The PDK used here is ASAP7 with modified .lib files: the timing, capacitance and power values were changed, while the .lef, .gds and wire RC files are unchanged. All results below are for the modified .lib, and differ from what the original PDK gives.

## config.mk

```make
export PLATFORM = asap7
export DESIGN_NAME = fp_pack_round_flat
export DESIGN_NICKNAME = d
export VERILOG_FILES = /design/src/rtl/fp_pkg.sv /design/src/rtl/fp_pack_round_if.sv /design/src/rtl/fp_round_unit.sv /design/src/rtl/fp_pack_round.sv /design/src/flat_wrapper.sv
export SDC_FILE = /design/constraint.sdc
export NUM_CORES = 1
export LEC_CHECK = 0
export BUFFER_PORTS_ARGS = -buffer_cell BUFx2_ASAP7_75t_R
export CAP_MARGIN = 20
export CORE_MARGIN = 1
export CORE_UTILIZATION = 50
export CORNER = WC
export CTS_CLUSTER_DIAMETER = 20
export DETAILED_ROUTE_END_ITERATION = 8
export PLACE_DENSITY = 0.72
export SYNTH_ARGS = -nofsm -noshare
export SYNTH_HDL_FRONTEND = slang
export SYNTH_HIERARCHICAL = 1
export SYNTH_MINIMUM_KEEP_SIZE = 0
export SYNTH_SLANG_ARGS = --single-unit
export WC_NLDM_LIB_FILES = /design/modified/asap7sc7p5t_AO_RVT_SS_nldm_211120.lib /design/modified/asap7sc7p5t_INVBUF_RVT_SS_nldm_220122.lib /design/modified/asap7sc7p5t_OA_RVT_SS_nldm_211120.lib /design/modified/asap7sc7p5t_SIMPLE_RVT_SS_nldm_211120.lib /design/modified/asap7sc7p5t_SEQ_RVT_SS_nldm_220123.lib
```

## constraint.sdc

```tcl
# times in ps, capacitances in fF
create_clock -name clk -period 1410 [get_ports clk]
set_input_delay 211.5 -clock clk [delete_from_list [all_inputs] [get_ports clk]]
set_output_delay 211.5 -clock clk [all_outputs]
set_load 5 [all_outputs]
```

## src/rtl/fp_pkg.sv

```systemverilog
// IEEE-754 half/single format constants, rounding-mode and class enums
// shared by the result packer and its rounding unit.
package fp_pkg;

    typedef enum logic [1:0] {
        RM_RNE = 2'd0,
        RM_RTZ = 2'd1,
        RM_RUP = 2'd2,
        RM_RDN = 2'd3
    } rm_e;

    typedef enum logic [1:0] {
        CL_NUM,
        CL_ZERO,
        CL_INF,
        CL_NAN
    } cls_e;

    localparam int H_E    = 5;
    localparam int H_M    = 10;
    localparam int H_BIAS = 15;
    localparam int H_EMIN = -14;

    localparam int S_E    = 8;
    localparam int S_M    = 23;
    localparam int S_BIAS = 127;
    localparam int S_EMIN = -126;

    localparam logic [31:0] NAN_H = 32'h0000_7E00;
    localparam logic [31:0] NAN_S = 32'h7FC0_0000;

endpackage

```

## src/rtl/fp_pack_round_if.sv

```systemverilog
// Valid/ready transaction bundle between the arithmetic datapath (master)
// and the result packer (slave).
interface fp_pack_round_if #(
    parameter int SIG_W = 28,
    parameter int EXP_W = 10
);
    logic             in_valid;
    logic             in_ready;
    logic             in_mode_fp;
    logic [1:0]       in_rm;
    logic             in_sign;
    logic [EXP_W-1:0] in_exp;
    logic [SIG_W-1:0] in_sig;
    logic             in_zero;
    logic             in_inf;
    logic             in_nan;
    logic             out_valid;
    logic             out_ready;
    logic [31:0]      fp_result;
    logic             out_overflow;
    logic             out_underflow;
    logic             out_inexact;

    modport master (
        output in_valid, in_mode_fp, in_rm, in_sign, in_exp, in_sig,
               in_zero, in_inf, in_nan, out_ready,
        input  in_ready, out_valid, fp_result, out_overflow, out_underflow,
               out_inexact
    );

    modport slave (
        input  in_valid, in_mode_fp, in_rm, in_sign, in_exp, in_sig,
               in_zero, in_inf, in_nan, out_ready,
        output in_ready, out_valid, fp_result, out_overflow, out_underflow,
               out_inexact
    );
endinterface

```

## src/rtl/fp_round_unit.sv

```systemverilog
// Combinational mantissa rounder; half mantissas occupy the low 10 bits and
// carry out of bit 10, single mantissas carry out of bit 23.
module fp_round_unit
    import fp_pkg::*;
(
    input  logic        mode_fp_i,
    input  logic [22:0] mant_i,
    input  logic        guard_i,
    input  logic        sticky_i,
    input  logic        sign_i,
    input  rm_e         rm_i,
    output logic [22:0] mant_o,
    output logic        carry_o,
    output logic        inexact_o
);
    logic        inc;
    logic [23:0] sum;

    always_comb begin
        inexact_o = guard_i | sticky_i;
        unique case (rm_i)
            RM_RNE:  inc = guard_i & (sticky_i | mant_i[0]);
            RM_RTZ:  inc = 1'b0;
            RM_RUP:  inc = inexact_o & ~sign_i;
            default: inc = inexact_o & sign_i;
        endcase
        sum = {1'b0, mant_i} + {23'b0, inc};
        if (mode_fp_i) begin
            carry_o = sum[23];
            mant_o  = sum[22:0];
        end else begin
            carry_o = sum[10];
            mant_o  = {13'b0, sum[9:0]};
        end
    end
endmodule

```

## src/rtl/fp_pack_round.sv

```systemverilog
// Two-stage IEEE-754 half/single result packer: S1 classifies and prepares
// exponent/shift, S2 denormalises, rounds, saturates and packs.
module fp_pack_round
    import fp_pkg::*;
#(
    parameter int SIG_W = 28,
    parameter int EXP_W = 10
) (
    input  logic           clk,
    input  logic           rst_n,
    fp_pack_round_if.slave bus
);
    localparam int XW = EXP_W + 1;

    logic                 s1_valid_q, s1_mode_q, s1_sign_q, s1_sub_q;
    rm_e                  s1_rm_q;
    cls_e                 s1_cls_q, cls_d;
    logic [SIG_W-1:0]     s1_sig_q;
    logic signed [XW-1:0] s1_bexp_q, bexp_d;
    logic [4:0]           s1_shamt_q, shamt_d;
    logic                 sub_d, s1_adv;
    logic signed [XW-1:0] exp_x, emin_x, bias_x, diff_x;

    logic                 out_valid_q, ovf_q, unf_q, inx_q;
    logic [31:0]          result_q, res_d;
    logic                 ovf_d, unf_d, inx_d;

    logic [SIG_W-1:0]     shifted, lost_mask, low_mask;
    logic [22:0]          mant, mant_r, m_f;
    logic                 guard, sticky, carry, inexact_r, ovf, to_inf;
    logic [7:0]           e_f;
    logic signed [XW-1:0] exp_r, exp_max;

    assign s1_adv       = ~out_valid_q | bus.out_ready;
    assign bus.in_ready = ~s1_valid_q | s1_adv;

    always_comb begin
        exp_x   = {bus.in_exp[EXP_W-1], bus.in_exp};
        emin_x  = bus.in_mode_fp ? XW'(S_EMIN) : XW'(H_EMIN);
        bias_x  = bus.in_mode_fp ? XW'(S_BIAS) : XW'(H_BIAS);
        diff_x  = emin_x - exp_x;
        sub_d   = exp_x < emin_x;
        bexp_d  = sub_d ? '0 : exp_x + bias_x;
        shamt_d = '0;
        // Shifts past M+2 put the hidden 1 entirely into sticky, so saturate there
        if (sub_d) begin
            if (bus.in_mode_fp)
                shamt_d = (diff_x > XW'(S_M + 2)) ? 5'(S_M + 2) : diff_x[4:0];
            else
                shamt_d = (diff_x > XW'(H_M + 2)) ? 5'(H_M + 2) : diff_x[4:0];
        end
        if (bus.in_nan)       cls_d = CL_NAN;
        else if (bus.in_inf)  cls_d = CL_INF;
        else if (bus.in_zero) cls_d = CL_ZERO;
        else                  cls_d = CL_NUM;
    end

    always_ff @(posedge clk or negedge rst_n) begin
        if (!rst_n) begin
            s1_valid_q <= 1'b0;
            s1_mode_q  <= 1'b0;
            s1_sign_q  <= 1'b0;
            s1_sub_q   <= 1'b0;
            s1_rm_q    <= RM_RNE;
            s1_cls_q   <= CL_NUM;
            s1_sig_q   <= '0;
            s1_bexp_q  <= '0;
            s1_shamt_q <= '0;
        end else if (bus.in_ready) begin
            s1_valid_q <= bus.in_valid;
            if (bus.in_valid) begin
                s1_mode_q  <= bus.in_mode_fp;
                s1_sign_q  <= bus.in_sign;
                s1_sub_q   <= sub_d;
                s1_rm_q    <= rm_e'(bus.in_rm);
                s1_cls_q   <= cls_d;
                s1_sig_q   <= bus.in_sig;
                s1_bexp_q  <= bexp_d;
                s1_shamt_q <= shamt_d;
            end
        end
    end

    always_comb begin
        shifted   = s1_sig_q >> s1_shamt_q;
        lost_mask = ~({SIG_W{1'b1}} << s1_shamt_q);
        if (s1_mode_q) begin
            mant     = shifted[SIG_W-2 -: 23];
            guard    = shifted[SIG_W-25];
            low_mask = ~({SIG_W{1'b1}} << (SIG_W - 25));
        end else begin
            mant     = {13'b0, shifted[SIG_W-2 -: 10]};
            guard    = shifted[SIG_W-12];
            low_mask = ~({SIG_W{1'b1}} << (SIG_W - 12));
        end
        sticky = (|(s1_sig_q & lost_mask)) | (|(shifted & low_mask));
    end

    fp_round_unit u_round (
        .mode_fp_i (s1_mode_q),
        .mant_i    (mant),
        .guard_i   (guard),
        .sticky_i  (sticky),
        .sign_i    (s1_sign_q),
        .rm_i      (s1_rm_q),
        .mant_o    (mant_r),
        .carry_o   (carry),
        .inexact_o (inexact_r)
    );

    always_comb begin
        // Subnormals carry into biased exponent 1, i.e. the smallest normal
        exp_r   = s1_bexp_q + {{(XW-1){1'b0}}, carry};
        exp_max = s1_mode_q ? XW'(255) : XW'(31);
        ovf     = exp_r >= exp_max;
        to_inf  = (s1_rm_q == RM_RNE) | ((s1_rm_q == RM_RUP) & ~s1_sign_q) |
                  ((s1_rm_q == RM_RDN) & s1_sign_q);
        if (ovf) begin
            e_f = s1_mode_q ? (to_inf ? 8'hFF : 8'hFE) : (to_inf ? 8'h1F : 8'h1E);
            m_f = to_inf ? '0 : '1;
        end else begin
            e_f = exp_r[7:0];
            m_f = mant_r;
        end
        res_d = s1_mode_q ? {s1_sign_q, e_f, m_f}
                          : {16'b0, s1_sign_q, e_f[4:0], m_f[9:0]};
        ovf_d = ovf;
        inx_d = inexact_r | ovf;
        unf_d = s1_sub_q & inexact_r;
        unique case (s1_cls_q)
            CL_NAN: begin
                res_d = s1_mode_q ? NAN_S : NAN_H;
                {ovf_d, unf_d, inx_d} = '0;
            end
            CL_INF: begin
                res_d = s1_mode_q ? {s1_sign_q, 8'hFF, 23'b0} : {16'b0, s1_sign_q, 5'h1F, 10'b0};
                {ovf_d, unf_d, inx_d} = '0;
            end
            CL_ZERO: begin
                res_d = s1_mode_q ? {s1_sign_q, 31'b0} : {16'b0, s1_sign_q, 15'b0};
                {ovf_d, unf_d, inx_d} = '0;
            end
            default: ;
        endcase
    end

    always_ff @(posedge clk or negedge rst_n) begin
        if (!rst_n) begin
            out_valid_q <= 1'b0;
            result_q    <= '0;
            ovf_q       <= 1'b0;
            unf_q       <= 1'b0;
            inx_q       <= 1'b0;
        end else if (s1_adv) begin
            out_valid_q <= s1_valid_q;
            if (s1_valid_q) begin
                result_q <= res_d;
                ovf_q    <= ovf_d;
                unf_q    <= unf_d;
                inx_q    <= inx_d;
            end
        end
    end

    assign bus.out_valid     = out_valid_q;
    assign bus.fp_result     = result_q;
    assign bus.out_overflow  = ovf_q;
    assign bus.out_underflow = unf_q;
    assign bus.out_inexact   = inx_q;
endmodule

```

## src/flat_wrapper.sv

```systemverilog
// flat-port wrapper written by rule: the top's interface ports become plain ports
module fp_pack_round_flat import fp_pkg::*;
#(
    parameter int SIG_W = 28,
    parameter int EXP_W = 10
)
  (clk, rst_n, bus_in_valid, bus_in_mode_fp, bus_in_rm, bus_in_sign, bus_in_exp, bus_in_sig, bus_in_zero, bus_in_inf, bus_in_nan, bus_out_ready, bus_in_ready, bus_out_valid, bus_fp_result, bus_out_overflow, bus_out_underflow, bus_out_inexact);
  fp_pack_round_if #(.SIG_W(SIG_W), .EXP_W(EXP_W)) bus_i ();
  input  logic clk;
  input  logic rst_n;
  input wire logic [$bits(bus_i.in_valid)-1:0] bus_in_valid;
  input wire logic [$bits(bus_i.in_mode_fp)-1:0] bus_in_mode_fp;
  input wire logic [$bits(bus_i.in_rm)-1:0] bus_in_rm;
  input wire logic [$bits(bus_i.in_sign)-1:0] bus_in_sign;
  input wire logic [$bits(bus_i.in_exp)-1:0] bus_in_exp;
  input wire logic [$bits(bus_i.in_sig)-1:0] bus_in_sig;
  input wire logic [$bits(bus_i.in_zero)-1:0] bus_in_zero;
  input wire logic [$bits(bus_i.in_inf)-1:0] bus_in_inf;
  input wire logic [$bits(bus_i.in_nan)-1:0] bus_in_nan;
  input wire logic [$bits(bus_i.out_ready)-1:0] bus_out_ready;
  output wire logic [$bits(bus_i.in_ready)-1:0] bus_in_ready;
  output wire logic [$bits(bus_i.out_valid)-1:0] bus_out_valid;
  output wire logic [$bits(bus_i.fp_result)-1:0] bus_fp_result;
  output wire logic [$bits(bus_i.out_overflow)-1:0] bus_out_overflow;
  output wire logic [$bits(bus_i.out_underflow)-1:0] bus_out_underflow;
  output wire logic [$bits(bus_i.out_inexact)-1:0] bus_out_inexact;
  assign bus_i.in_valid = bus_in_valid;
  assign bus_i.in_mode_fp = bus_in_mode_fp;
  assign bus_i.in_rm = bus_in_rm;
  assign bus_i.in_sign = bus_in_sign;
  assign bus_i.in_exp = bus_in_exp;
  assign bus_i.in_sig = bus_in_sig;
  assign bus_i.in_zero = bus_in_zero;
  assign bus_i.in_inf = bus_in_inf;
  assign bus_i.in_nan = bus_in_nan;
  assign bus_i.out_ready = bus_out_ready;
  assign bus_in_ready = bus_i.in_ready;
  assign bus_out_valid = bus_i.out_valid;
  assign bus_fp_result = bus_i.fp_result;
  assign bus_out_overflow = bus_i.out_overflow;
  assign bus_out_underflow = bus_i.out_underflow;
  assign bus_out_inexact = bus_i.out_inexact;
  fp_pack_round #(.SIG_W(SIG_W), .EXP_W(EXP_W)) u_core (.clk(clk), .rst_n(rst_n), .bus(bus_i));
endmodule
```

## asap7_excerpts/config.mk

```make
# From asap7/config.mk (excerpt)
# The design's config.mk overrides what is set with ?=.
export DONT_USE_CELLS          = *x1p*_ASAP7* *xp*_ASAP7*
export DONT_USE_CELLS          += SDF* ICG*
export MIN_ROUTING_LAYER       ?= M2
export MIN_CLK_ROUTING_LAYER   ?= M4
export MAX_ROUTING_LAYER       ?= M7
```

## asap7_excerpts/tech.lef

```lef
# From asap7/lef/asap7_tech_1x_201209.lef (excerpt)
LAYER M2
  TYPE ROUTING ;
  DIRECTION HORIZONTAL ;
  WIDTH 0.018 ;
  PITCH 0.045 0.036 ;
END M2
LAYER M3
  TYPE ROUTING ;
  DIRECTION VERTICAL ;
  PITCH 0.036 ;
  WIDTH 0.018 ;
END M3
LAYER M4
  TYPE ROUTING ;
  DIRECTION HORIZONTAL ;
  PITCH 0.048 ;
  WIDTH 0.024 ;
END M4
LAYER M5
  TYPE ROUTING ;
  DIRECTION VERTICAL ;
  PITCH 0.048 ;
  WIDTH 0.024 ;
END M5
LAYER M6
  TYPE ROUTING ;
  DIRECTION HORIZONTAL ;
  PITCH 0.064 ;
  WIDTH 0.032 ;
END M6
LAYER M7
  TYPE ROUTING ;
  DIRECTION VERTICAL ;
  PITCH 0.064 ;
  WIDTH 0.032 ;
  TYPE ROUTING ;
  DIRECTION VERTICAL ;
END M7
# From asap7/lef/asap7sc7p5t_28_R_1x_220121a.lef (excerpt)
SITE asap7sc7p5t
  CLASS CORE ;
  SIZE 0.054 BY 0.270 ;
END asap7sc7p5t
```

## asap7_excerpts/setRC.tcl

```tcl
# From asap7/setRC.tcl (excerpt)
# Resistance in kohm and capacitance in fF, per um of wire. Final timing uses extracted values instead.
set_layer_rc -layer M2 -resistance 4.62311E-02 -capacitance 1.84542E-01
set_layer_rc -layer M3 -resistance 3.63251E-02 -capacitance 1.53955E-01
set_layer_rc -layer M4 -resistance 2.03083E-02 -capacitance 1.89434E-01
set_layer_rc -layer M5 -resistance 1.93005E-02 -capacitance 1.71593E-01
set_layer_rc -layer M6 -resistance 1.18619E-02 -capacitance 1.76146E-01
set_layer_rc -layer M7 -resistance 1.25311E-02 -capacitance 1.47030E-01
set_wire_rc -signal -resistance 3.23151E-02 -capacitance 1.73323E-01
set_wire_rc -clock -resistance 5.13971E-02 -capacitance 1.44549E-01
```

## asap7_excerpts/modified/cells.lib

```liberty
/* Modified .lib (not the original ASAP7 values) */
/* Excerpt of the modified library that the flow read. Cells: for some kinds of gate, the type with
   the most total area after synthesis of the first run. It also covers part of the worst setup path
   after synthesis of the first run. Delay tables are given for some arcs of that path, cut to the
   rows and columns near its slews and loads. Where several tables fit an arc's edges, the slowest
   sets its delay; tables that set no delay on this path are left out. Further tables are examples,
   with their first few index points only. All files have the units and conditions of the first.
   Other cells, attributes and tables are omitted. */
/* /design/modified/asap7sc7p5t_AO_RVT_SS_nldm_211120.lib (modified) */
library (asap7sc7p5t_AO_RVT_SS_nldm_211120) {
  delay_model : table_lookup;
  capacitive_load_unit (1,ff);
  leakage_power_unit : "1pW";
  time_unit : "1ps";
  voltage_unit : "1V";
  input_threshold_pct_fall : 50;
  input_threshold_pct_rise : 50;
  nom_voltage : 0.63;
  output_threshold_pct_fall : 50;
  output_threshold_pct_rise : 50;
  slew_lower_threshold_pct_fall : 10;
  slew_lower_threshold_pct_rise : 10;
  slew_upper_threshold_pct_fall : 90;
  slew_upper_threshold_pct_rise : 90;
  lu_table_template (delay_template_7x7_x1) {
    variable_1 : input_net_transition;
    variable_2 : total_output_net_capacitance;
  }
  power_lut_template (power_template_7x7_x1) {
    variable_1 : input_transition_time;
    variable_2 : total_output_net_capacitance;
  }
  cell (AO21x1_ASAP7_75t_R) {
    area : 0.08748;
    leakage_power () {
      value : 2058.29;
    }
    pin (Y) {
      direction : output;
      function : "(A1 * A2) + (B)";
      max_capacitance : 46.08;
      internal_power () {
        related_pin : "B";
        when : "(!A1 * !A2)";
        rise_power (power_template_7x7_x1) {
          index_1 ("5, 10");
          index_2 ("0.72, 1.44");
          values ( \
            "0.0875214, 0.0903926", \
            "0.0849862, 0.0879684" \
          );
        }
      }
    }
    pin (A1) {
      direction : input;
      capacitance : 0.571102;
    }
    pin (A2) {
      direction : input;
      capacitance : 0.58636;
    }
    pin (B) {
      direction : input;
      capacitance : 0.587347;
    }
  }
  cell (AOI22x1_ASAP7_75t_R) {
    area : 0.1458;
    pin (Y) {
      direction : output;
      function : "(!A1 * !B1) + (!A1 * !B2) + (!A2 * !B1) + (!A2 * !B2)";
      max_capacitance : 46.08;
      timing () {
        related_pin : "B1";
        timing_sense : negative_unate;
        timing_type : combinational;
        when : "(!A1 * A2 * B2)";
        cell_rise (delay_template_7x7_x1) {
          index_1 ("20, 40, 80");
          index_2 ("0.72, 1.44");
          values ( \
            "25.0193, 30.2722", \
            "30.3268, 36.0088", \
            "37.5122, 44.4089" \
          );
        }
      }
    }
    pin (A1) {
      direction : input;
      capacitance : 1.0963;
    }
    pin (A2) {
      direction : input;
      capacitance : 1.24552;
    }
    pin (B1) {
      direction : input;
      capacitance : 1.00025;
    }
    pin (B2) {
      direction : input;
      capacitance : 1.15257;
    }
  }
}
/* /design/modified/asap7sc7p5t_INVBUF_RVT_SS_nldm_220122.lib (modified) */
library (asap7sc7p5t_INVBUF_RVT_SS_nldm_211120) {
  lu_table_template (delay_template_7x7_x1) {
    variable_1 : input_net_transition;
    variable_2 : total_output_net_capacitance;
  }
  cell (BUFx2_ASAP7_75t_R) {
    area : 0.0729;
    leakage_power () {
      value : 2300.8;
    }
    pin (Y) {
      direction : output;
      function : "A";
      max_capacitance : 92.16;
      timing () {
        related_pin : "A";
        timing_sense : positive_unate;
        timing_type : combinational;
        cell_fall (delay_template_7x7_x1) {
          index_1 ("20, 40, 80, 160");
          index_2 ("2.88, 5.76");
          values ( \
            "45.5045, 55.0637", \
            "54.0211, 63.5423", \
            "67.8217, 77.7093", \
            "86.0211, 96.4271" \
          );
        }
      }
    }
    pin (A) {
      direction : input;
      capacitance : 0.582475;
    }
  }
  cell (INVx1_ASAP7_75t_R) {
    area : 0.04374;
    leakage_power () {
      value : 1697.18;
    }
    pin (Y) {
      direction : output;
      function : "!A";
      max_capacitance : 46.08;
      timing () {
        related_pin : "A";
        timing_sense : negative_unate;
        timing_type : combinational;
        cell_fall (delay_template_7x7_x1) {
          index_1 ("20, 40, 80, 160");
          index_2 ("1.44, 2.88, 5.76");
          values ( \
            "14.6737, 20.6199, 32.4864", \
            "20.0035, 27.1356, 38.9916", \
            "27.4167, 37.4236, 52.1424", \
            "37.2893, 51.0785, 71.9714" \
          );
        }
      }
    }
    pin (A) {
      direction : input;
      capacitance : 0.902875;
    }
  }
}
/* /design/modified/asap7sc7p5t_OA_RVT_SS_nldm_211120.lib (modified) */
library (asap7sc7p5t_OA_RVT_SS_nldm_211120) {
  lu_table_template (delay_template_7x7_x1) {
    variable_1 : input_net_transition;
    variable_2 : total_output_net_capacitance;
  }
  cell (OA211x2_ASAP7_75t_R) {
    area : 0.11664;
    leakage_power () {
      value : 2895.69;
    }
    pin (Y) {
      direction : output;
      function : "(A1 * B * C) + (A2 * B * C)";
      max_capacitance : 92.16;
      timing () {
        related_pin : "A2";
        timing_sense : positive_unate;
        timing_type : combinational;
        cell_fall (delay_template_7x7_x1) {
          index_1 ("20, 40, 80");
          index_2 ("1.44, 2.88");
          values ( \
            "38.2905, 42.7444", \
            "42.5223, 46.9758", \
            "51.4978, 55.9402" \
          );
        }
      }
    }
    pin (A1) {
      direction : input;
      capacitance : 0.552072;
    }
    pin (A2) {
      direction : input;
      capacitance : 0.587312;
    }
    pin (B) {
      direction : input;
      capacitance : 0.445229;
    }
    pin (C) {
      direction : input;
      capacitance : 0.45769;
    }
  }
}
/* /design/modified/asap7sc7p5t_SIMPLE_RVT_SS_nldm_211120.lib (modified) */
library (asap7sc7p5t_SIMPLE_RVT_SS_nldm_211120) {
  lu_table_template (delay_template_7x7_x1) {
    variable_1 : input_net_transition;
    variable_2 : total_output_net_capacitance;
  }
  power_lut_template (power_template_7x7_x1) {
    variable_1 : input_transition_time;
    variable_2 : total_output_net_capacitance;
  }
  cell (AND2x2_ASAP7_75t_R) {
    area : 0.08748;
    leakage_power () {
      value : 4494.34;
    }
    pin (Y) {
      direction : output;
      function : "(A * B)";
      max_capacitance : 92.16;
      internal_power () {
        related_pin : "B";
        rise_power (power_template_7x7_x1) {
          index_1 ("5, 10, 20");
          index_2 ("1.44, 2.88, 5.76");
          values ( \
            "0.197164, 0.205755, 0.213385", \
            "0.194753, 0.202775, 0.210613", \
            "0.189711, 0.19714, 0.204541" \
          );
        }
      }
    }
    pin (A) {
      direction : input;
      capacitance : 0.671244;
    }
    pin (B) {
      direction : input;
      capacitance : 0.735582;
    }
  }
  cell (AND3x1_ASAP7_75t_R) {
    area : 0.08748;
    pin (Y) {
      direction : output;
      function : "(A * B * C)";
      max_capacitance : 46.08;
      timing () {
        related_pin : "A";
        timing_sense : positive_unate;
        timing_type : combinational;
        cell_fall (delay_template_7x7_x1) {
          index_1 ("10, 20, 40, 80");
          index_2 ("0.72, 1.44");
          values ( \
            "23.2539, 27.3439", \
            "26.852, 31.0436", \
            "33.1031, 37.4295", \
            "40.9663, 45.536" \
          );
        }
      }
    }
    pin (A) {
      direction : input;
      capacitance : 0.823002;
    }
    pin (B) {
      direction : input;
      capacitance : 0.766699;
    }
    pin (C) {
      direction : input;
      capacitance : 0.765514;
    }
  }
  cell (MAJx2_ASAP7_75t_R) {
    area : 0.13122;
    leakage_power () {
      value : 5381.3;
    }
    pin (Y) {
      direction : output;
      function : "(A * B) + (A * C) + (B * C)";
      max_capacitance : 92.16;
      timing () {
        related_pin : "A";
        timing_sense : positive_unate;
        timing_type : combinational;
        cell_rise (delay_template_7x7_x1) {
          index_1 ("5, 10");
          index_2 ("1.44, 2.88");
          values ( \
            "35.1981, 41.7354", \
            "36.8913, 43.4104" \
          );
        }
      }
    }
    pin (A) {
      direction : input;
      capacitance : 0.578115;
    }
    pin (B) {
      direction : input;
      capacitance : 1.08808;
    }
    pin (C) {
      direction : input;
      capacitance : 0.917926;
    }
  }
  cell (NAND2x1_ASAP7_75t_R) {
    area : 0.08748;
    leakage_power () {
      value : 1744.03;
    }
    pin (Y) {
      direction : output;
      function : "(!A) + (!B)";
      max_capacitance : 46.08;
      timing () {
        related_pin : "A";
        timing_sense : negative_unate;
        timing_type : combinational;
        cell_rise (delay_template_7x7_x1) {
          index_1 ("5, 10");
          index_2 ("0.72, 1.44, 2.88");
          values ( \
            "11.6241, 15.3099, 22.5263", \
            "12.9009, 16.6184, 23.8647" \
          );
        }
      }
    }
    pin (A) {
      direction : input;
      capacitance : 0.924899;
    }
    pin (B) {
      direction : input;
      capacitance : 0.924444;
    }
  }
  cell (NOR2x1_ASAP7_75t_R) {
    area : 0.08748;
    leakage_power () {
      value : 1677.14;
    }
    pin (Y) {
      direction : output;
      function : "(!A * !B)";
      max_capacitance : 46.08;
      timing () {
        related_pin : "A";
        timing_sense : negative_unate;
        timing_type : combinational;
        cell_rise (delay_template_7x7_x1) {
          index_1 ("5, 10, 20");
          index_2 ("0.72, 1.44");
          values ( \
            "9.34295, 12.4585", \
            "10.4365, 13.5751", \
            "12.3295, 15.4916" \
          );
        }
      }
    }
    pin (A) {
      direction : input;
      capacitance : 1.07183;
    }
    pin (B) {
      direction : input;
      capacitance : 1.08945;
    }
  }
  cell (OR3x1_ASAP7_75t_R) {
    area : 0.08748;
    leakage_power () {
      value : 2151.11;
    }
    pin (Y) {
      direction : output;
      function : "(A) + (B) + (C)";
      max_capacitance : 46.08;
    }
    pin (A) {
      direction : input;
      capacitance : 0.834752;
    }
    pin (B) {
      direction : input;
      capacitance : 0.776573;
    }
    pin (C) {
      direction : input;
      capacitance : 0.777364;
    }
  }
  cell (OR4x1_ASAP7_75t_R) {
    area : 0.10206;
    pin (Y) {
      direction : output;
      function : "(A) + (B) + (C) + (D)";
      max_capacitance : 46.08;
      timing () {
        related_pin : "D";
        timing_sense : positive_unate;
        timing_type : combinational;
        cell_fall (delay_template_7x7_x1) {
          index_1 ("20, 40, 80");
          index_2 ("0.72, 1.44");
          values ( \
            "74.0342, 81.8684", \
            "77.9858, 85.8292", \
            "84.7836, 92.727" \
          );
        }
      }
    }
    pin (A) {
      direction : input;
      capacitance : 0.842062;
    }
    pin (B) {
      direction : input;
      capacitance : 0.775018;
    }
    pin (C) {
      direction : input;
      capacitance : 0.768897;
    }
    pin (D) {
      direction : input;
      capacitance : 0.797918;
    }
  }
  cell (TIEHIx1_ASAP7_75t_R) {
    area : 0.04374;
    leakage_power () {
      value : 1.86206;
    }
    pin (H) {
      direction : output;
      function : "1";
    }
  }
  cell (XOR2x2_ASAP7_75t_R) {
    area : 0.16038;
    leakage_power () {
      value : 6583.06;
    }
    pin (Y) {
      direction : output;
      function : "(A * !B) + (!A * B)";
      max_capacitance : 92.16;
      timing () {
        related_pin : "B";
        timing_sense : negative_unate;
        timing_type : combinational;
        when : "A";
        cell_rise (delay_template_7x7_x1) {
          index_1 ("10, 20");
          index_2 ("1.44, 2.88");
          values ( \
            "34.3356, 38.4605", \
            "36.7713, 40.8996" \
          );
        }
      }
    }
    pin (A) {
      direction : input;
      capacitance : 1.03365;
    }
    pin (B) {
      direction : input;
      capacitance : 1.09941;
    }
  }
}
/* /design/modified/asap7sc7p5t_SEQ_RVT_SS_nldm_220123.lib (modified) */
library (asap7sc7p5t_SEQ_RVT_SS_nldm_220123) {
  lu_table_template (delay_template_7x7) {
    variable_1 : input_net_transition;
    variable_2 : total_output_net_capacitance;
  }
  power_lut_template (passive_power_template_7x1) {
    variable_1 : input_transition_time;
  }
  cell (DFFASRHQNx1_ASAP7_75t_R) {
    area : 0.37908;
    leakage_power () {
      value : 5405.93;
    }
    pin (QN) {
      direction : output;
      function : "IQN";
      max_capacitance : 46.08;
      timing () {
        related_pin : "CLK";
        timing_sense : non_unate;
        timing_type : rising_edge;
        cell_fall (delay_template_7x7) {
          index_1 ("5, 10");
          index_2 ("2.88, 5.76, 11.52");
          values ( \
            "79.9984, 95.8219, 120.975", \
            "81.4275, 97.2402, 122.421" \
          );
        }
      }
    }
    pin (CLK) {
      direction : input;
      capacitance : 0.447001;
      internal_power () {
        when : "(!D * !RESETN * !SETN * !QN)";
        rise_power (passive_power_template_7x1) {
          index_1 ("5, 10, 20");
          values ( \
            "0.241986, 0.240193, 0.237355" \
          );
        }
      }
    }
    pin (D) {
      direction : input;
      capacitance : 0.543645;
    }
    pin (RESETN) {
      direction : input;
      capacitance : 0.725146;
    }
    pin (SETN) {
      direction : input;
      capacitance : 1.0572;
    }
    ff (IQN,IQNN) {
      clear : "!SETN";
      clocked_on : "CLK";
      next_state : "!D";
      preset : "!RESETN";
    }
  }
}
```

(results with the modified .lib)
# The excerpt's cells in the synthesized netlist of the first run
[synth_cell_usage]
columns = ["cell", "n", "total_area_um2"]
rows = [
  ["DFFASRHQNx1", 87, 32.980],
  ["AO21x1", 100, 8.748],
  ["AND2x2", 61, 5.336],
  ["AND3x1", 59, 5.161],
  ["NAND2x1", 55, 4.811],
  ["OA211x2", 41, 4.782],
  ["BUFx2", 62, 4.520],
  ["INVx1", 97, 4.243],
  ["OR3x1", 35, 3.062],
  ["XOR2x2", 17, 2.726],
  ["NOR2x1", 21, 1.837],
  ["OR4x1", 11, 1.123],
  ["AOI22x1", 7, 1.021],
  ["MAJx2", 4, 0.525],
  ["TIEHIx1", 1, 0.044],
  ["other types (32)", 241, 30.968],
  ["all cells", 899, 111.887],
]

# Cell delays on the worst setup path before layout of the first run
# OpenSTA, ideal clock, no wires.
[synth_launch]
kind = "register to register"
launch_clk_at_ps = 0.0
[synth_arcs]
columns = ["cell", "arc", "edge_in_out", "in_slew_ps", "fanout", "load_cap_fF", "cell_delay_ps"]
rows = [
  ["DFFASRHQNx1", "CLK -> QN", "rise -> fall", 0.0, 6, 5.31, 91.9],
  ["BUFx2", "A -> Y", "fall -> fall", 63.7, 10, 5.54, 71.2],
  ["OA211x2", "C -> Y", "fall -> fall", 43.2, 2, 1.55, 50.6],
  ["OR3x1", "C -> Y", "fall -> fall", 18.4, 2, 1.44, 63.8],
  ["AO33x2", "B1 -> Y", "fall -> fall", 33.3, 2, 1.46, 74.2],
  ["OR4x1", "D -> Y", "fall -> fall", 28.1, 1, 0.80, 76.5],
  ["OR4x1", "D -> Y", "fall -> fall", 28.8, 1, 0.84, 77.1],
  ["OR4x1", "A -> Y", "fall -> fall", 29.3, 1, 0.54, 65.8],
  ["AO221x1", "B1 -> Y", "fall -> fall", 25.4, 3, 1.94, 62.0],
  ["AO21x1", "A1 -> Y", "fall -> fall", 35.8, 1, 0.44, 41.7],
  ["OA211x2", "B -> Y", "fall -> fall", 15.1, 2, 1.67, 41.6],
  ["BUFx4f", "A -> Y", "fall -> fall", 18.8, 10, 8.05, 46.8],
  ["AND3x1", "A -> Y", "fall -> fall", 32.8, 1, 1.09, 33.1],
  ["XOR2x2", "B -> Y", "fall -> rise", 17.1, 2, 1.20, 35.4],
  ["AO32x1", "B1 -> Y", "rise -> rise", 12.7, 2, 2.00, 51.6],
  ["INVx1", "A -> Y", "rise -> fall", 43.4, 4, 3.98, 32.7],
  ["OR4x1", "B -> Y", "fall -> fall", 39.9, 5, 3.91, 102.5],
  ["OA211x2", "A2 -> Y", "fall -> fall", 67.0, 1, 0.62, 46.0],
  ["OA22x2", "B2 -> Y", "fall -> fall", 14.8, 4, 3.65, 36.7],
  ["AOI22x1", "A2 -> Y", "fall -> rise", 21.6, 4, 2.61, 38.3],
  ["BUFx3", "A -> Y", "rise -> rise", 61.0, 10, 6.37, 61.6],
  ["AOI211x1", "B -> Y", "rise -> fall", 45.0, 1, 0.78, 27.2],
  ["OR3x1", "C -> Y", "fall -> fall", 41.1, 1, 1.00, 64.8],
  ["AOI22x1", "B1 -> Y", "fall -> rise", 27.0, 1, 0.54, 25.5],
]
[synth_path_end]
t_arrival_ps = 1318.5
required_ps = 1378.3
setup_slack_ps = 59.8

(results with the modified .lib)
==> summary.md, run 1 <==
### Status
• status: completed

### STA
• final worst path period need: 1371 ps
• final hold viol count: 0
• final setup skew: 10.9 ps
• fmax: 729 MHz
• setup repair after global routing missed its margin: false
• max-slew violation count: 0
• slew margin rel.: 24.5%
• count of endpoints failing setup in the final report: 0
• Fin Setup TNS: 0 ps
• setup slack of the critical path after layout: 38.5 ps
• Min Hold Slack: 63.9 ps
• crit share post-route: 97.3%
• actual slew at the worst max-slew pin: 242 ps

### Placed design
• post-DP HPWL: 1.87 mm
• Post-Place Worst Slack: 23.9 ps
• GP Congestion: 0.620
• post-detailed-placement cell area: 121 um^2
• number of placed cells counting well taps: 1129
• count of input and output buffers: 85

### CTS
• Setup Buffers After CTS: 0
• clock latency of the later-clocked register in the worst-skew pair: 127 ps
• clock tree buffer depth: 2
• count of hold buffers inserted by post-cts repair: 0
• number of resized instances in the post-cts repair step: 0
• CTS H-tree depth: 3
• post-CTS clock slew at the launch and capture registers of the worst setup and hold paths: 60 ps
• CTS Root Cell: BUFx4_ASAP7_75t_R
• number of buffers created by CTS: 9
• clock tree from TritonCTS: built
• number of sinks handled by clock tree synthesis: 87

### Worst setup path
• start point of the critical path: u_core/s1_shamt_q[1]
• Critical Path End Type: flop
• startpoint types: flop
• Data arrival, critical path: 1471 ps
• startpoint of the most critical register-to-register path: u_core/s1_shamt_q[1]
• largest fanout on the critical path: 42
• Crit path required time: 1509 ps
• category of the most critical setup path: flop to flop

### Finish
• area delta synth->final: 9.81%
• post-layout instance area: 123 um^2
• Core Util, Final: 55.5%
• Final #Nets: 1079
• area taken by flip-flops and latches: 33.0 um^2
• combined area of the multi-input logic cells: 68.8 um^2
• antenna diode count: 0
• number of standard cells in the layout, taps in and fillers out: 1145
• final-layout fill cell count: 1297
• layout cell share with drive strength beyond 1: 32.9%

### Drt
• DRT Wirelength: 2.36 mm
• DR DRC count: 0
• violation count after the first detailed-routing iteration: 280
• Detail Route Antenna Nets: 0
• routed via count divided by cell count: 7.53
• wire length per cell: 2.06 um
• total via count in the routed design: 8625
• drt first pass iters: 6

### Power and ir drop
• Total Power: 0.246 mW
• NetSw: 0.105 mW
• Clk network pwr share: 16.3%
• Pleak: 1880 nW
• power density relative to cell area: 2000 nW/um^2
• maximum VDD drop: 0.704 mV
• share of total power consumed by net switching: 42.7%
• portion of total power attributed to combinational logic: 54.9%
• sequential share of power: 28.8%
• internal power of the cells: 0.139 mW

### Global route
• final global-route overflow total: 0
• maximum number of pins on one net before global-route repair: 58
• global-route total usage across every layer: 9.91%
• first-pass GRT wire length: 3.75 mm
• vias in the first global route: 7735

### Job
• Max Cap Violations: 0

### Synthesis
• unique cell type count in the Yosys netlist: 47
• cells after synthesis: 899
• Avg Cell Area, Syn: 0.124 um^2
• proportion of synthesized chip area in sequential cells: 29.5%
• ys async rst share: 100%
• netlist area before placement: 112 um^2
• number of flip-flops and latches in the synthesized netlist: 87
• Most used DFF post-synth: DFFASRHQNx1_ASAP7_75t_R
• yosys warns: 34

### Floorplanning
• number of I/O pins: 86
• placeable core region: 221 um^2
• die area: 288 um^2
• starting density of the core: 50.6%
• height of the die: 17.0 um
• std cell rows: 55
• Horiz. Die Dim: 17.0 um

### Min path
• kind of path behind the tightest hold check: flop to flop
• worst hold path startpoint: u_core/bus.fp_result[31]

kinds of logic after synthesis:
kind of cell / Yosys count / share of synthesized area [%]
compound gates: 311 / 32.0
xor+xnor: 36 / 5.23
fa+ha+maj: 4 / 0.469
buf+inv: 169 / 9.03
flops: 87 / 29.5
other cells: 1 / 0.0391
simple gates: 291 / 23.7
cells in the mapped netlist (2+ instances only):
cell type	n	area, um^2
AOI221x1_ASAP7_75t_R	4	0.816
NOR3x1_ASAP7_75t_R	2	0.321
BUFx12f_ASAP7_75t_R	2	0.525
AND5x1_ASAP7_75t_R	4	0.467
AO221x1_ASAP7_75t_R	9	1.31
AND3x1_ASAP7_75t_R	59	5.16
OR4x1_ASAP7_75t_R	11	1.12
AO32x1_ASAP7_75t_R	10	1.17
AO222x2_ASAP7_75t_R	2	0.350
BUFx2_ASAP7_75t_R	62	4.52
NOR2x1_ASAP7_75t_R	21	1.84
OA211x2_ASAP7_75t_R	41	4.78
XOR2x2_ASAP7_75t_R	17	2.73
AO211x2_ASAP7_75t_R	6	1.40
BUFx6f_ASAP7_75t_R	2	0.292
AOI21x1_ASAP7_75t_R	9	1.05
AO33x2_ASAP7_75t_R	3	0.437
DFFASRHQNx1_ASAP7_75t_R	87	33.0
OA21x2_ASAP7_75t_R	42	4.29
XNOR2x2_ASAP7_75t_R	14	2.25
OAI22x1_ASAP7_75t_R	3	0.437
AOI22x1_ASAP7_75t_R	7	1.02
AO21x1_ASAP7_75t_R	100	8.75
AND4x1_ASAP7_75t_R	17	1.74
AND2x2_ASAP7_75t_R	61	5.34
OA22x2_ASAP7_75t_R	2	0.292
OR2x2_ASAP7_75t_R	14	1.22
NAND2x1_ASAP7_75t_R	55	4.81
BUFx3_ASAP7_75t_R	4	0.350
AND4x2_ASAP7_75t_R	6	0.700
MAJx2_ASAP7_75t_R	4	0.525
XOR2x1_ASAP7_75t_R	5	0.875
OAI21x1_ASAP7_75t_R	16	1.87
INVx1_ASAP7_75t_R	97	4.24
AO22x1_ASAP7_75t_R	48	6.30
AOI211x1_ASAP7_75t_R	7	1.22
OR3x1_ASAP7_75t_R	35	3.06
OR5x1_ASAP7_75t_R	2	0.233
final cells by class:
type	instances	share of cell area, %
Multi-Input combinational cell	642	56.0
Sequential cell	87	26.8
Timing Repair Buffer	105	6.49
Inverter	98	3.52
Tie cell	87	3.10
Tap cell	110	2.61
Clock buffer	10	0.961
Clock inverter	6	0.463
per-layer routing:
metal | vias up | global-route usage (%) | routed length (um)
M1 | 3376 | - | -
M2 | 4693 | 23.8 | 914
M3 | 492 | 20.1 | 1170
M4 | 62 | 2.03 | 211
M5 | 2 | 2.32 | 60
M6 | 0 | 0 | 0
M7 | - | 0 | 0
final timing paths:
kind | to | slack [ps] | cells past startpoint
min reg2reg | u_core/bus.fp_result[31] | 64 | 1
max reg2reg | u_core/bus.fp_result[4] | 39 | 22
max | u_core/bus.fp_result[4] | 39 | 22
min | u_core/bus.fp_result[31] | 64 | 1
max in group asynchronous | u_core/bus.fp_result[24] | 1098 | 2
min in group asynchronous | u_core/s1_sig_q[23] | 101 | 1
flip-flops by register name, summed over array words and instances (netlist names):
signal and count:
u_core/s1_bexp_q 10, u_core/bus.fp_result 32, u_core/bus.out_underflow 1, u_core/s1_rm_q 2, u_core/s1_valid_q 1, u_core/s1_mode_q 1
u_core/bus.out_valid 1, u_core/bus.out_inexact 1, u_core/bus.out_overflow 1, u_core/s1_sign_q 1, u_core/s1_cls_q 2, u_core/s1_sig_q 28
u_core/s1_sub_q 1, u_core/s1_shamt_q 5
critical path, cell delays in order (launching register included):
cell and delay [ps]:
DFFASRHQNx1_ASAP7_75t_R 87, BUFx6f_ASAP7_75t_R 78, NOR2x1_ASAP7_75t_R 33, AO21x1_ASAP7_75t_R 56
AO211x2_ASAP7_75t_R 50, AO33x2_ASAP7_75t_R 75, OR4x1_ASAP7_75t_R 79, OR4x1_ASAP7_75t_R 82
OR4x1_ASAP7_75t_R 69, AO221x1_ASAP7_75t_R 64, AO21x1_ASAP7_75t_R 44, OA211x2_ASAP7_75t_R 44
AND3x1_ASAP7_75t_R 30, XOR2x2_ASAP7_75t_R 36, AO32x1_ASAP7_75t_R 53, INVx1_ASAP7_75t_R 35
OR4x1_ASAP7_75t_R 108, OA211x2_ASAP7_75t_R 49, OA22x2_ASAP7_75t_R 39, AOI22x1_ASAP7_75t_R 61
BUFx4f_ASAP7_75t_R 77, AO21x1_ASAP7_75t_R 39, AO22x1_ASAP7_75t_R 39
power by group through the flow:
stage	Combinational [mW]	Sequential, mW	Clock [mW]
2_1_floorplan	0.121	0.0695	0
5_1_grt	0.141	0.0715	0.0422
3_5_place_dp	0.134	0.0724	0
3_3_place_gp	0.133	0.0722	0
4_1_cts	0.134	0.0708	0.0405
6_report	0.135	0.0708	0.0401
placed cells by master (no fill, tap or decap), types with 3 or more instances in the layout:
master / instances
INVx2_ASAP7_75t_R: 3
AND4x1_ASAP7_75t_R: 17
AOI221x1_ASAP7_75t_R: 4
NOR2x1_ASAP7_75t_R: 21
INVx5_ASAP7_75t_R: 3
OA211x2_ASAP7_75t_R: 41
AO221x1_ASAP7_75t_R: 9
TIEHIx1_ASAP7_75t_R: 87
AND5x1_ASAP7_75t_R: 4
XOR2x1_ASAP7_75t_R: 5
BUFx3_ASAP7_75t_R: 3
XOR2x2_ASAP7_75t_R: 17
OR3x1_ASAP7_75t_R: 35
DFFASRHQNx1_ASAP7_75t_R: 87
MAJx2_ASAP7_75t_R: 4
OAI22x1_ASAP7_75t_R: 3
BUFx4_ASAP7_75t_R: 9
AO33x2_ASAP7_75t_R: 3
OR2x2_ASAP7_75t_R: 14
AOI22x1_ASAP7_75t_R: 7
AND3x1_ASAP7_75t_R: 59
XNOR2x2_ASAP7_75t_R: 14
INVx1_ASAP7_75t_R: 95
AND4x2_ASAP7_75t_R: 6
AO21x1_ASAP7_75t_R: 100
AOI21x1_ASAP7_75t_R: 9
AO32x1_ASAP7_75t_R: 10
OAI21x1_ASAP7_75t_R: 16
OR4x1_ASAP7_75t_R: 11
BUFx2_ASAP7_75t_R: 97
NAND2x1_ASAP7_75t_R: 55
AOI211x1_ASAP7_75t_R: 7
AO211x2_ASAP7_75t_R: 6
INVx4_ASAP7_75t_R: 3
AO22x1_ASAP7_75t_R: 48
AND2x2_ASAP7_75t_R: 60
OA21x2_ASAP7_75t_R: 42
Note: power is estimated with default switching activity, not from simulation.
==> run 2: changes to the inputs <==
--- a/config.mk
+++ b/config.mk
@@ -5,6 +5,7 @@
 export SDC_FILE = /design/constraint.sdc
 export NUM_CORES = 1
 export LEC_CHECK = 0
+export ABC_AREA = 1
 export BUFFER_PORTS_ARGS = -buffer_cell BUFx2_ASAP7_75t_R
 export CAP_MARGIN = 20
 export CORE_MARGIN = 1
@@ -12,7 +13,7 @@
 export CORNER = WC
 export CTS_CLUSTER_DIAMETER = 20
 export DETAILED_ROUTE_END_ITERATION = 8
-export PLACE_DENSITY = 0.72
+export PLACE_DENSITY = 0.71
 export SYNTH_ARGS = -nofsm -noshare
 export SYNTH_HDL_FRONTEND = slang
 export SYNTH_HIERARCHICAL = 1
(results with the modified .lib)
==> run 2 against run 1 <==
Net effect: clock power shrank 2%; flip-flop and latch count is the same; via count is 7.4% higher; combinational power rose by 26%; clock-buffer cell count increased by 1; die area grew 15%; sequential share of layout area decreased by 3.7 points.
==> summary.md, run 2 <==
### Job
• Max Cap Violations: 0

### Synthesis
• most area-consuming cells after synthesis: DFFASRHQNx1_ASAP7_75t_R, NOR2x1_ASAP7_75t_R, NAND2x1_ASAP7_75t_R
• compound-gate portion of the synthesized area: 24.8%
• yosys warns: 34
• unique cell type count in the Yosys netlist: 37
• Avg Cell Area, Syn: 0.118 um^2
• Most used DFF post-synth: DFFASRHQNx1_ASAP7_75t_R
• proportion of synthesized chip area in sequential cells: 25.2%
• area share of the largest cell type after synthesis: 25.2%
• parity-gate share of the synthesized area counting xor and xnor cells: 4.81%
• post-synth top area cell: DFFASRHQNx1_ASAP7_75t_R
• netlist area before placement: 131 um^2
• adder-cell share of the synthesized area: 0%
• dominant cell by count in the synthesized netlist: NOR2x1_ASAP7_75t_R
• ys async rst share: 100%
• cells after synthesis: 1107
• basic-gate share of the synthesized area counting and, or, nand and nor cells: 35.9%
• largest family of logic cells by synthesized area: simple AND/OR/NAND/NOR gates
• ranking of synthesized cells by instance count: NOR2x1_ASAP7_75t_R, INVx1_ASAP7_75t_R, NAND2x1_ASAP7_75t_R
• number of flip-flops and latches in the synthesized netlist: 87

### Drt
• Detail Route M4 WL: 186 um
• amount of wire on M3 after detailed routing: 1.29 mm
• violation count after the first detailed-routing iteration: 152
• total via count in the routed design: 9265
• Detail Route Antenna Nets: 0
• detailed-routing wirelength on M2: 1.04 mm
• DR DRC count: 0
• DRT Wirelength: 2.56 mm
• drt first pass iters: 4
• routed via count divided by cell count: 6.75
• wire length per cell: 1.86 um

### Worst setup path
• Critical-path top delay cell: DFFASRHQNx1_ASAP7_75t_R
• category of cells accounting for the largest share of critical-path delay: simple AND/OR/NAND/NOR gates
• dominant cell type by count on the critical path: NOR2x1_ASAP7_75t_R
• cell depth of the worst flop-to-flop path: 30
• Worst path max stage delay: 153 ps
• endpoint of the most critical setup path: u_core/bus.fp_result[10]
• Critical Path End Type: flop
• cell depth of the worst setup path: 30
• start point of the critical path: u_core/s1_shamt_q[2]
• Data arrival, critical path: 1343 ps
• startpoint types: flop
• Crit path required time: 1513 ps
• startpoint of the most critical register-to-register path: u_core/s1_shamt_q[2]
• largest fanout on the critical path: 25
• buffers and inverters on the worst path: 3
• category of the most critical setup path: flop to flop
• reg-to-reg setup timing slack: 170 ps
• worst reg2reg endpoint: u_core/bus.fp_result[10]

### STA
• count of endpoints failing setup in the final report: 0
• final hold viol count: 0
• final worst path period need: 1240 ps
• setup repair after global routing missed its margin: false
• slew margin rel.: 11.7%
• setup slack of the critical path after layout: 170 ps
• crit share post-route: 88.0%
• actual slew at the worst max-slew pin: 282 ps
• max-slew violation count: 0
• Fin Setup TNS: 0 ps
• Min Hold Slack: 63.8 ps
• fmax: 806 MHz
• final setup skew: 9.47 ps

### CTS
• clock tree from TritonCTS: built
• CTS Root Cell: BUFx4_ASAP7_75t_R
• clock tree buffer depth: 2
• CTS H-tree depth: 3
• count of hold buffers inserted by post-cts repair: 0
• number of resized instances in the post-cts repair step: 0
• post-CTS clock slew at the launch and capture registers of the worst setup and hold paths: 54 ps
• number of sinks handled by clock tree synthesis: 87
• number of buffers created by CTS: 9
• clock latency of the later-clocked register in the worst-skew pair: 124 ps
• Setup Buffers After CTS: 0

### Finish
• flip-flop count of the largest register after layout: 32
• number of standard cells in the layout, taps in and fillers out: 1373
• post-layout instance area: 142 um^2
• most common cell after layout, fill and taps aside: NOR2x1_ASAP7_75t_R
• antenna diode count: 0
• leading cell types in the layout, fill and taps excluded: NOR2x1_ASAP7_75t_R, INVx1_ASAP7_75t_R, NAND2x1_ASAP7_75t_R
• Final #Nets: 1300
• area delta synth->final: 8.66%
• Core Util, Final: 55.4%
• layout cell share with drive strength beyond 1: 19.2%

### Global route
• maximum number of pins on one net before global-route repair: 70
• vias in the first global route: 8423
• first-pass GRT wire length: 4.15 mm
• final global-route overflow total: 0
• global-route total usage across every layer: 9.60%

### Floorplanning
• starting density of the core: 51.0%
• height of the die: 18.2 um
• Horiz. Die Dim: 18.2 um
• number of I/O pins: 86
• placeable core region: 257 um^2
• std cell rows: 59
• die area: 331 um^2

### Power and ir drop
• Total Power: 0.285 mW
• share of total power consumed by net switching: 49.4%
• internal power of the cells: 0.142 mW
• portion of total power attributed to combinational logic: 59.6%
• power density relative to cell area: 2000 nW/um^2
• Clk network pwr share: 13.8%
• NetSw: 0.141 mW
• sequential share of power: 26.6%
• Pleak: 1900 nW
• maximum VDD drop: 0.953 mV

### Placed design
• post-detailed-placement cell area: 141 um^2
• post-DP HPWL: 2.12 mm
• number of placed cells counting well taps: 1358
• count of input and output buffers: 85
• GP Congestion: 0.611
• Post-Place Worst Slack: 184 ps

### Min path
• kind of path behind the tightest hold check: flop to flop

### Status
• status: completed

==> run 2: cell types whose count changed after synthesis, sizes merged, moves of 32 or more <==
cell	delta
INV	+67
NAND2	+81
NOR2	+210
AND3	-48
OAI21	+68
OA211	-32
AO22	-46
AND2	-41
NOR3	+33
==> run 2: worst reg2reg max path, delay by kind of cell (launching register included) <==
family                    cells  stage delay [ps]
AOI/OAI and AO/OA             7              263
DFF                           1              153
buffers and inverters         3              245
and+or+nand+nor              19              524
xor gates and xnor gates      1               35
==> run 2: how the worst min path moves through the flow <==
stage | to | slack (ps) | cells after the start | from
6_report | u_core/bus.fp_result[20] | 64 | 1 | u_core/bus.fp_result[20]
5_1_grt | u_core/bus.fp_result[17] | 65 | 1 | u_core/bus.fp_result[17]
4_1_cts | u_core/bus.fp_result[6] | 64 | 1 | u_core/bus.fp_result[6]
3_5_place_dp | u_core/bus.fp_result[6] | 65 | 1 | u_core/bus.fp_result[6]
3_3_place_gp | u_core/bus.fp_result[6] | 65 | 1 | u_core/bus.fp_result[6]
2_1_floorplan | u_core/bus.fp_result[0] | 63 | 1 | u_core/bus.fp_result[0]
==> run 2: area by class of cell <==
class | instances | area, um^2
fill | 1505 | 115
multi-input combinational | 804 | 85.9
sequential | 87 | 33.0
inverter | 165 | 7.36
timing repair buffer | 97 | 7.30
tie | 87 | 3.81
tap | 118 | 3.44
clock buffer | 11 | 1.39
clock inverter | 4 | 0.306
==> run 2: cell families after synthesis <==
kind of cell,count (synthesis)
AOI/OAI and AO/OA,294
xor gates and xnor gates,39
buffers and inverters,215
DFF,87
other,1
and+or+nand+nor,471
==> run 2: metal layers <==
layer / track usage, % / part of all wire (%) / vias to the layer above
M1: - / - / 3728
M2: 23.4 / 41 / 5062
M3: 19.7 / 50 / 429
M4: 2.07 / 7.3 / 46
M5: 1.46 / 1.8 / 0
M6: 0 / 0 / 0
M7: 0 / 0 / -
==> run 2: power by group through the flow <==
stage	Combinational (mW)	Clock, mW	Sequential [mW]
after floorplan	0.155	0	0.0744
after global placement	0.169	0	0.0775
after detailed placement	0.170	0	0.0776
after CTS	0.170	0.0397	0.0760
after global routing	0.178	0.0415	0.0766
final	0.170	0.0394	0.0758
==> run 3: changes to the inputs <==
--- a/config.mk
+++ b/config.mk
@@ -13,7 +13,7 @@
 export CORNER = WC
 export CTS_CLUSTER_DIAMETER = 20
 export DETAILED_ROUTE_END_ITERATION = 8
-export PLACE_DENSITY = 0.71
+export PLACE_DENSITY = 0.74
 export SYNTH_ARGS = -nofsm -noshare
 export SYNTH_HDL_FRONTEND = slang
 export SYNTH_HIERARCHICAL = 1
(results with the modified .lib)
==> run 3 against run 2 <==
Net effect: flip-flop and latch count did not move; global-route usage about the same; setup slack gained 23 ps; clock skew increased by 1.3 ps; core utilization is 0.091 points lower; non-clock buffer count did not move; hold slack better by 0.60 ps; final cell count hardly changed; first-iteration DRC count grew 3.9%; clock power is 11% lower; cell area fell by 0.16%.
==> summary.md, run 3 (synthesis gave the netlist of run 2 again) <==
### CTS
• Setup Buffers After CTS: 0
• clock latency of the later-clocked register in the worst-skew pair: 124 ps
• clock tree from TritonCTS: built
• count of hold buffers inserted by post-cts repair: 0
• number of resized instances in the post-cts repair step: 0
• CTS H-tree depth: 3
• number of buffers created by CTS: 9
• clock tree buffer depth: 2
• CTS Root Cell: BUFx4_ASAP7_75t_R
• number of sinks handled by clock tree synthesis: 87
• post-CTS clock slew at the launch and capture registers of the worst setup and hold paths: 51 ps

### Placed design
• GP Congestion: 0.627
• post-DP HPWL: 2.11 mm
• number of placed cells counting well taps: 1358
• count of input and output buffers: 85

### Finish
• Final #Nets: 1300
• area delta synth->final: 8.48%
• number of standard cells in the layout, taps in and fillers out: 1372
• layout cell share with drive strength beyond 1: 19.1%
• flip-flop count of the largest register after layout: 32
• antenna diode count: 0
• most common cell after layout, fill and taps aside: NOR2x1_ASAP7_75t_R
• leading cell types in the layout, fill and taps excluded: NOR2x1_ASAP7_75t_R, INVx1_ASAP7_75t_R, NAND2x1_ASAP7_75t_R

### Worst setup path
• largest fanout on the critical path: 33
• start point of the critical path: u_core/s1_shamt_q[0]
• Worst path max stage delay: 177 ps
• startpoint types: flop
• worst reg2reg endpoint: u_core/bus.fp_result[1]
• startpoint of the most critical register-to-register path: u_core/s1_shamt_q[0]
• cell depth of the worst flop-to-flop path: 28
• category of cells accounting for the largest share of critical-path delay: simple AND/OR/NAND/NOR gates
• reg-to-reg setup timing slack: 192 ps
• category of the most critical setup path: flop to flop
• endpoint of the most critical setup path: u_core/bus.fp_result[1]
• Crit path required time: 1503 ps
• cell depth of the worst setup path: 28
• dominant cell type by count on the critical path: NOR2x1_ASAP7_75t_R
• Critical Path End Type: flop
• Data arrival, critical path: 1311 ps
• buffers and inverters on the worst path: 4
• Critical-path top delay cell: DFFASRHQNx1_ASAP7_75t_R

### Floorplanning
• number of I/O pins: 86
• placeable core region: 257 um^2
• std cell rows: 59
• height of the die: 18.2 um
• die area: 331 um^2
• Horiz. Die Dim: 18.2 um
• starting density of the core: 51.0%

### Global route
• final global-route overflow total: 0
• global-route total usage across every layer: 9.64%
• GR Util M4: 2.22%
• first-pass GRT wire length: 4.17 mm
• routing layer with the top usage in global route: M2
• vias in the first global route: 8617
• M2 layer usage reported by global route: 23.9%
• global routing usage on M3: 19.5%
• maximum number of pins on one net before global-route repair: 71

### Power and ir drop
• power density relative to cell area: 1980 nW/um^2
• sequential share of power: 27.2%
• maximum VDD drop: 0.900 mV
• Clk network pwr share: 12.4%
• Pleak: 1890 nW
• internal power of the cells: 0.140 mW
• NetSw: 0.139 mW
• share of total power consumed by net switching: 49.6%
• portion of total power attributed to combinational logic: 60.4%

### STA
• crit share post-route: 86.3%
• final hold viol count: 0
• final worst path period need: 1218 ps
• final setup skew: 10.8 ps
• slew margin rel.: 13.2%
• max-slew violation count: 0
• setup repair after global routing missed its margin: false
• fmax: 821 MHz
• count of endpoints failing setup in the final report: 0
• Fin Setup TNS: 0 ps
• actual slew at the worst max-slew pin: 278 ps

### Drt
• routed via count divided by cell count: 6.78
• wire length per cell: 1.86 um
• total via count in the routed design: 9299
• DR DRC count: 0
• drt first pass iters: 4
• violation count after the first detailed-routing iteration: 158
• DRT Wirelength: 2.55 mm
• Detail Route Antenna Nets: 0

### Min path
• kind of path behind the tightest hold check: flop to flop

### Status
• status: completed

### Job
• Max Cap Violations: 0

[run 3: routing by layer]
layer / vias up / wire length, um
M7: - / 0
M4: 40 / 193
M5: 0 / 36
M2: 5092 / 1050
M3: 438 / 1270
M6: 0 / 0
M1: 3729 / -
[run 3: power groups by stage]
stage	Sequential (mW)	Combinational, mW	Clock [mW]
6_report	0.0764	0.170	0.0349
5_1_grt	0.0772	0.177	0.0370
4_1_cts	0.0764	0.170	0.0353
3_5_place_dp	0.0781	0.170	0
3_3_place_gp	0.0779	0.168	0
2_1_floorplan	0.0744	0.155	0
[run 3: worst min-delay path by stage]
stage / start / end / slack (ps) / cells after the start
after floorplan: u_core/bus.fp_result[0] / u_core/bus.fp_result[0] / 63 / 1
after global placement: u_core/bus.fp_result[21] / u_core/bus.fp_result[21] / 65 / 1
after detailed placement: u_core/bus.fp_result[1] / u_core/bus.fp_result[1] / 66 / 1
after CTS: u_core/bus.fp_result[1] / u_core/bus.fp_result[1] / 65 / 1
after global routing: u_core/bus.fp_result[1] / u_core/bus.fp_result[1] / 66 / 1
final: u_core/bus.fp_result[1] / u_core/bus.fp_result[1] / 64 / 1
[run 3: metrics by stage]
stage / hold slack (ps) / area (um^2) / setup slack [ps] / util [%] / power (mW)
2_1_floorplan: 63.0 / 135 / 455 / - / 0.229
3_3_place_gp: 65.3 / 141 / 231 / 54.7 / 0.246
3_5_place_dp: 65.6 / 141 / 215 / 54.7 / 0.248
4_1_cts: 65.0 / 142 / 206 / 55.3 / 0.282
5_1_grt: 66.1 / 142 / 152 / 55.3 / 0.292
6_report: 64.4 / 142 / 192 / 55.3 / 0.281
[run 3: layout make-up]
cell class	instances	area, um^2
fillers	1437	115
multi-input cells	804	85.9
flip-flops and latches	87	33.0
inverters	165	7.36
repair buffers	97	7.32
tie cells	87	3.81
well taps	118	3.44
clock buffers	10	1.18
clock inverters	4	0.262
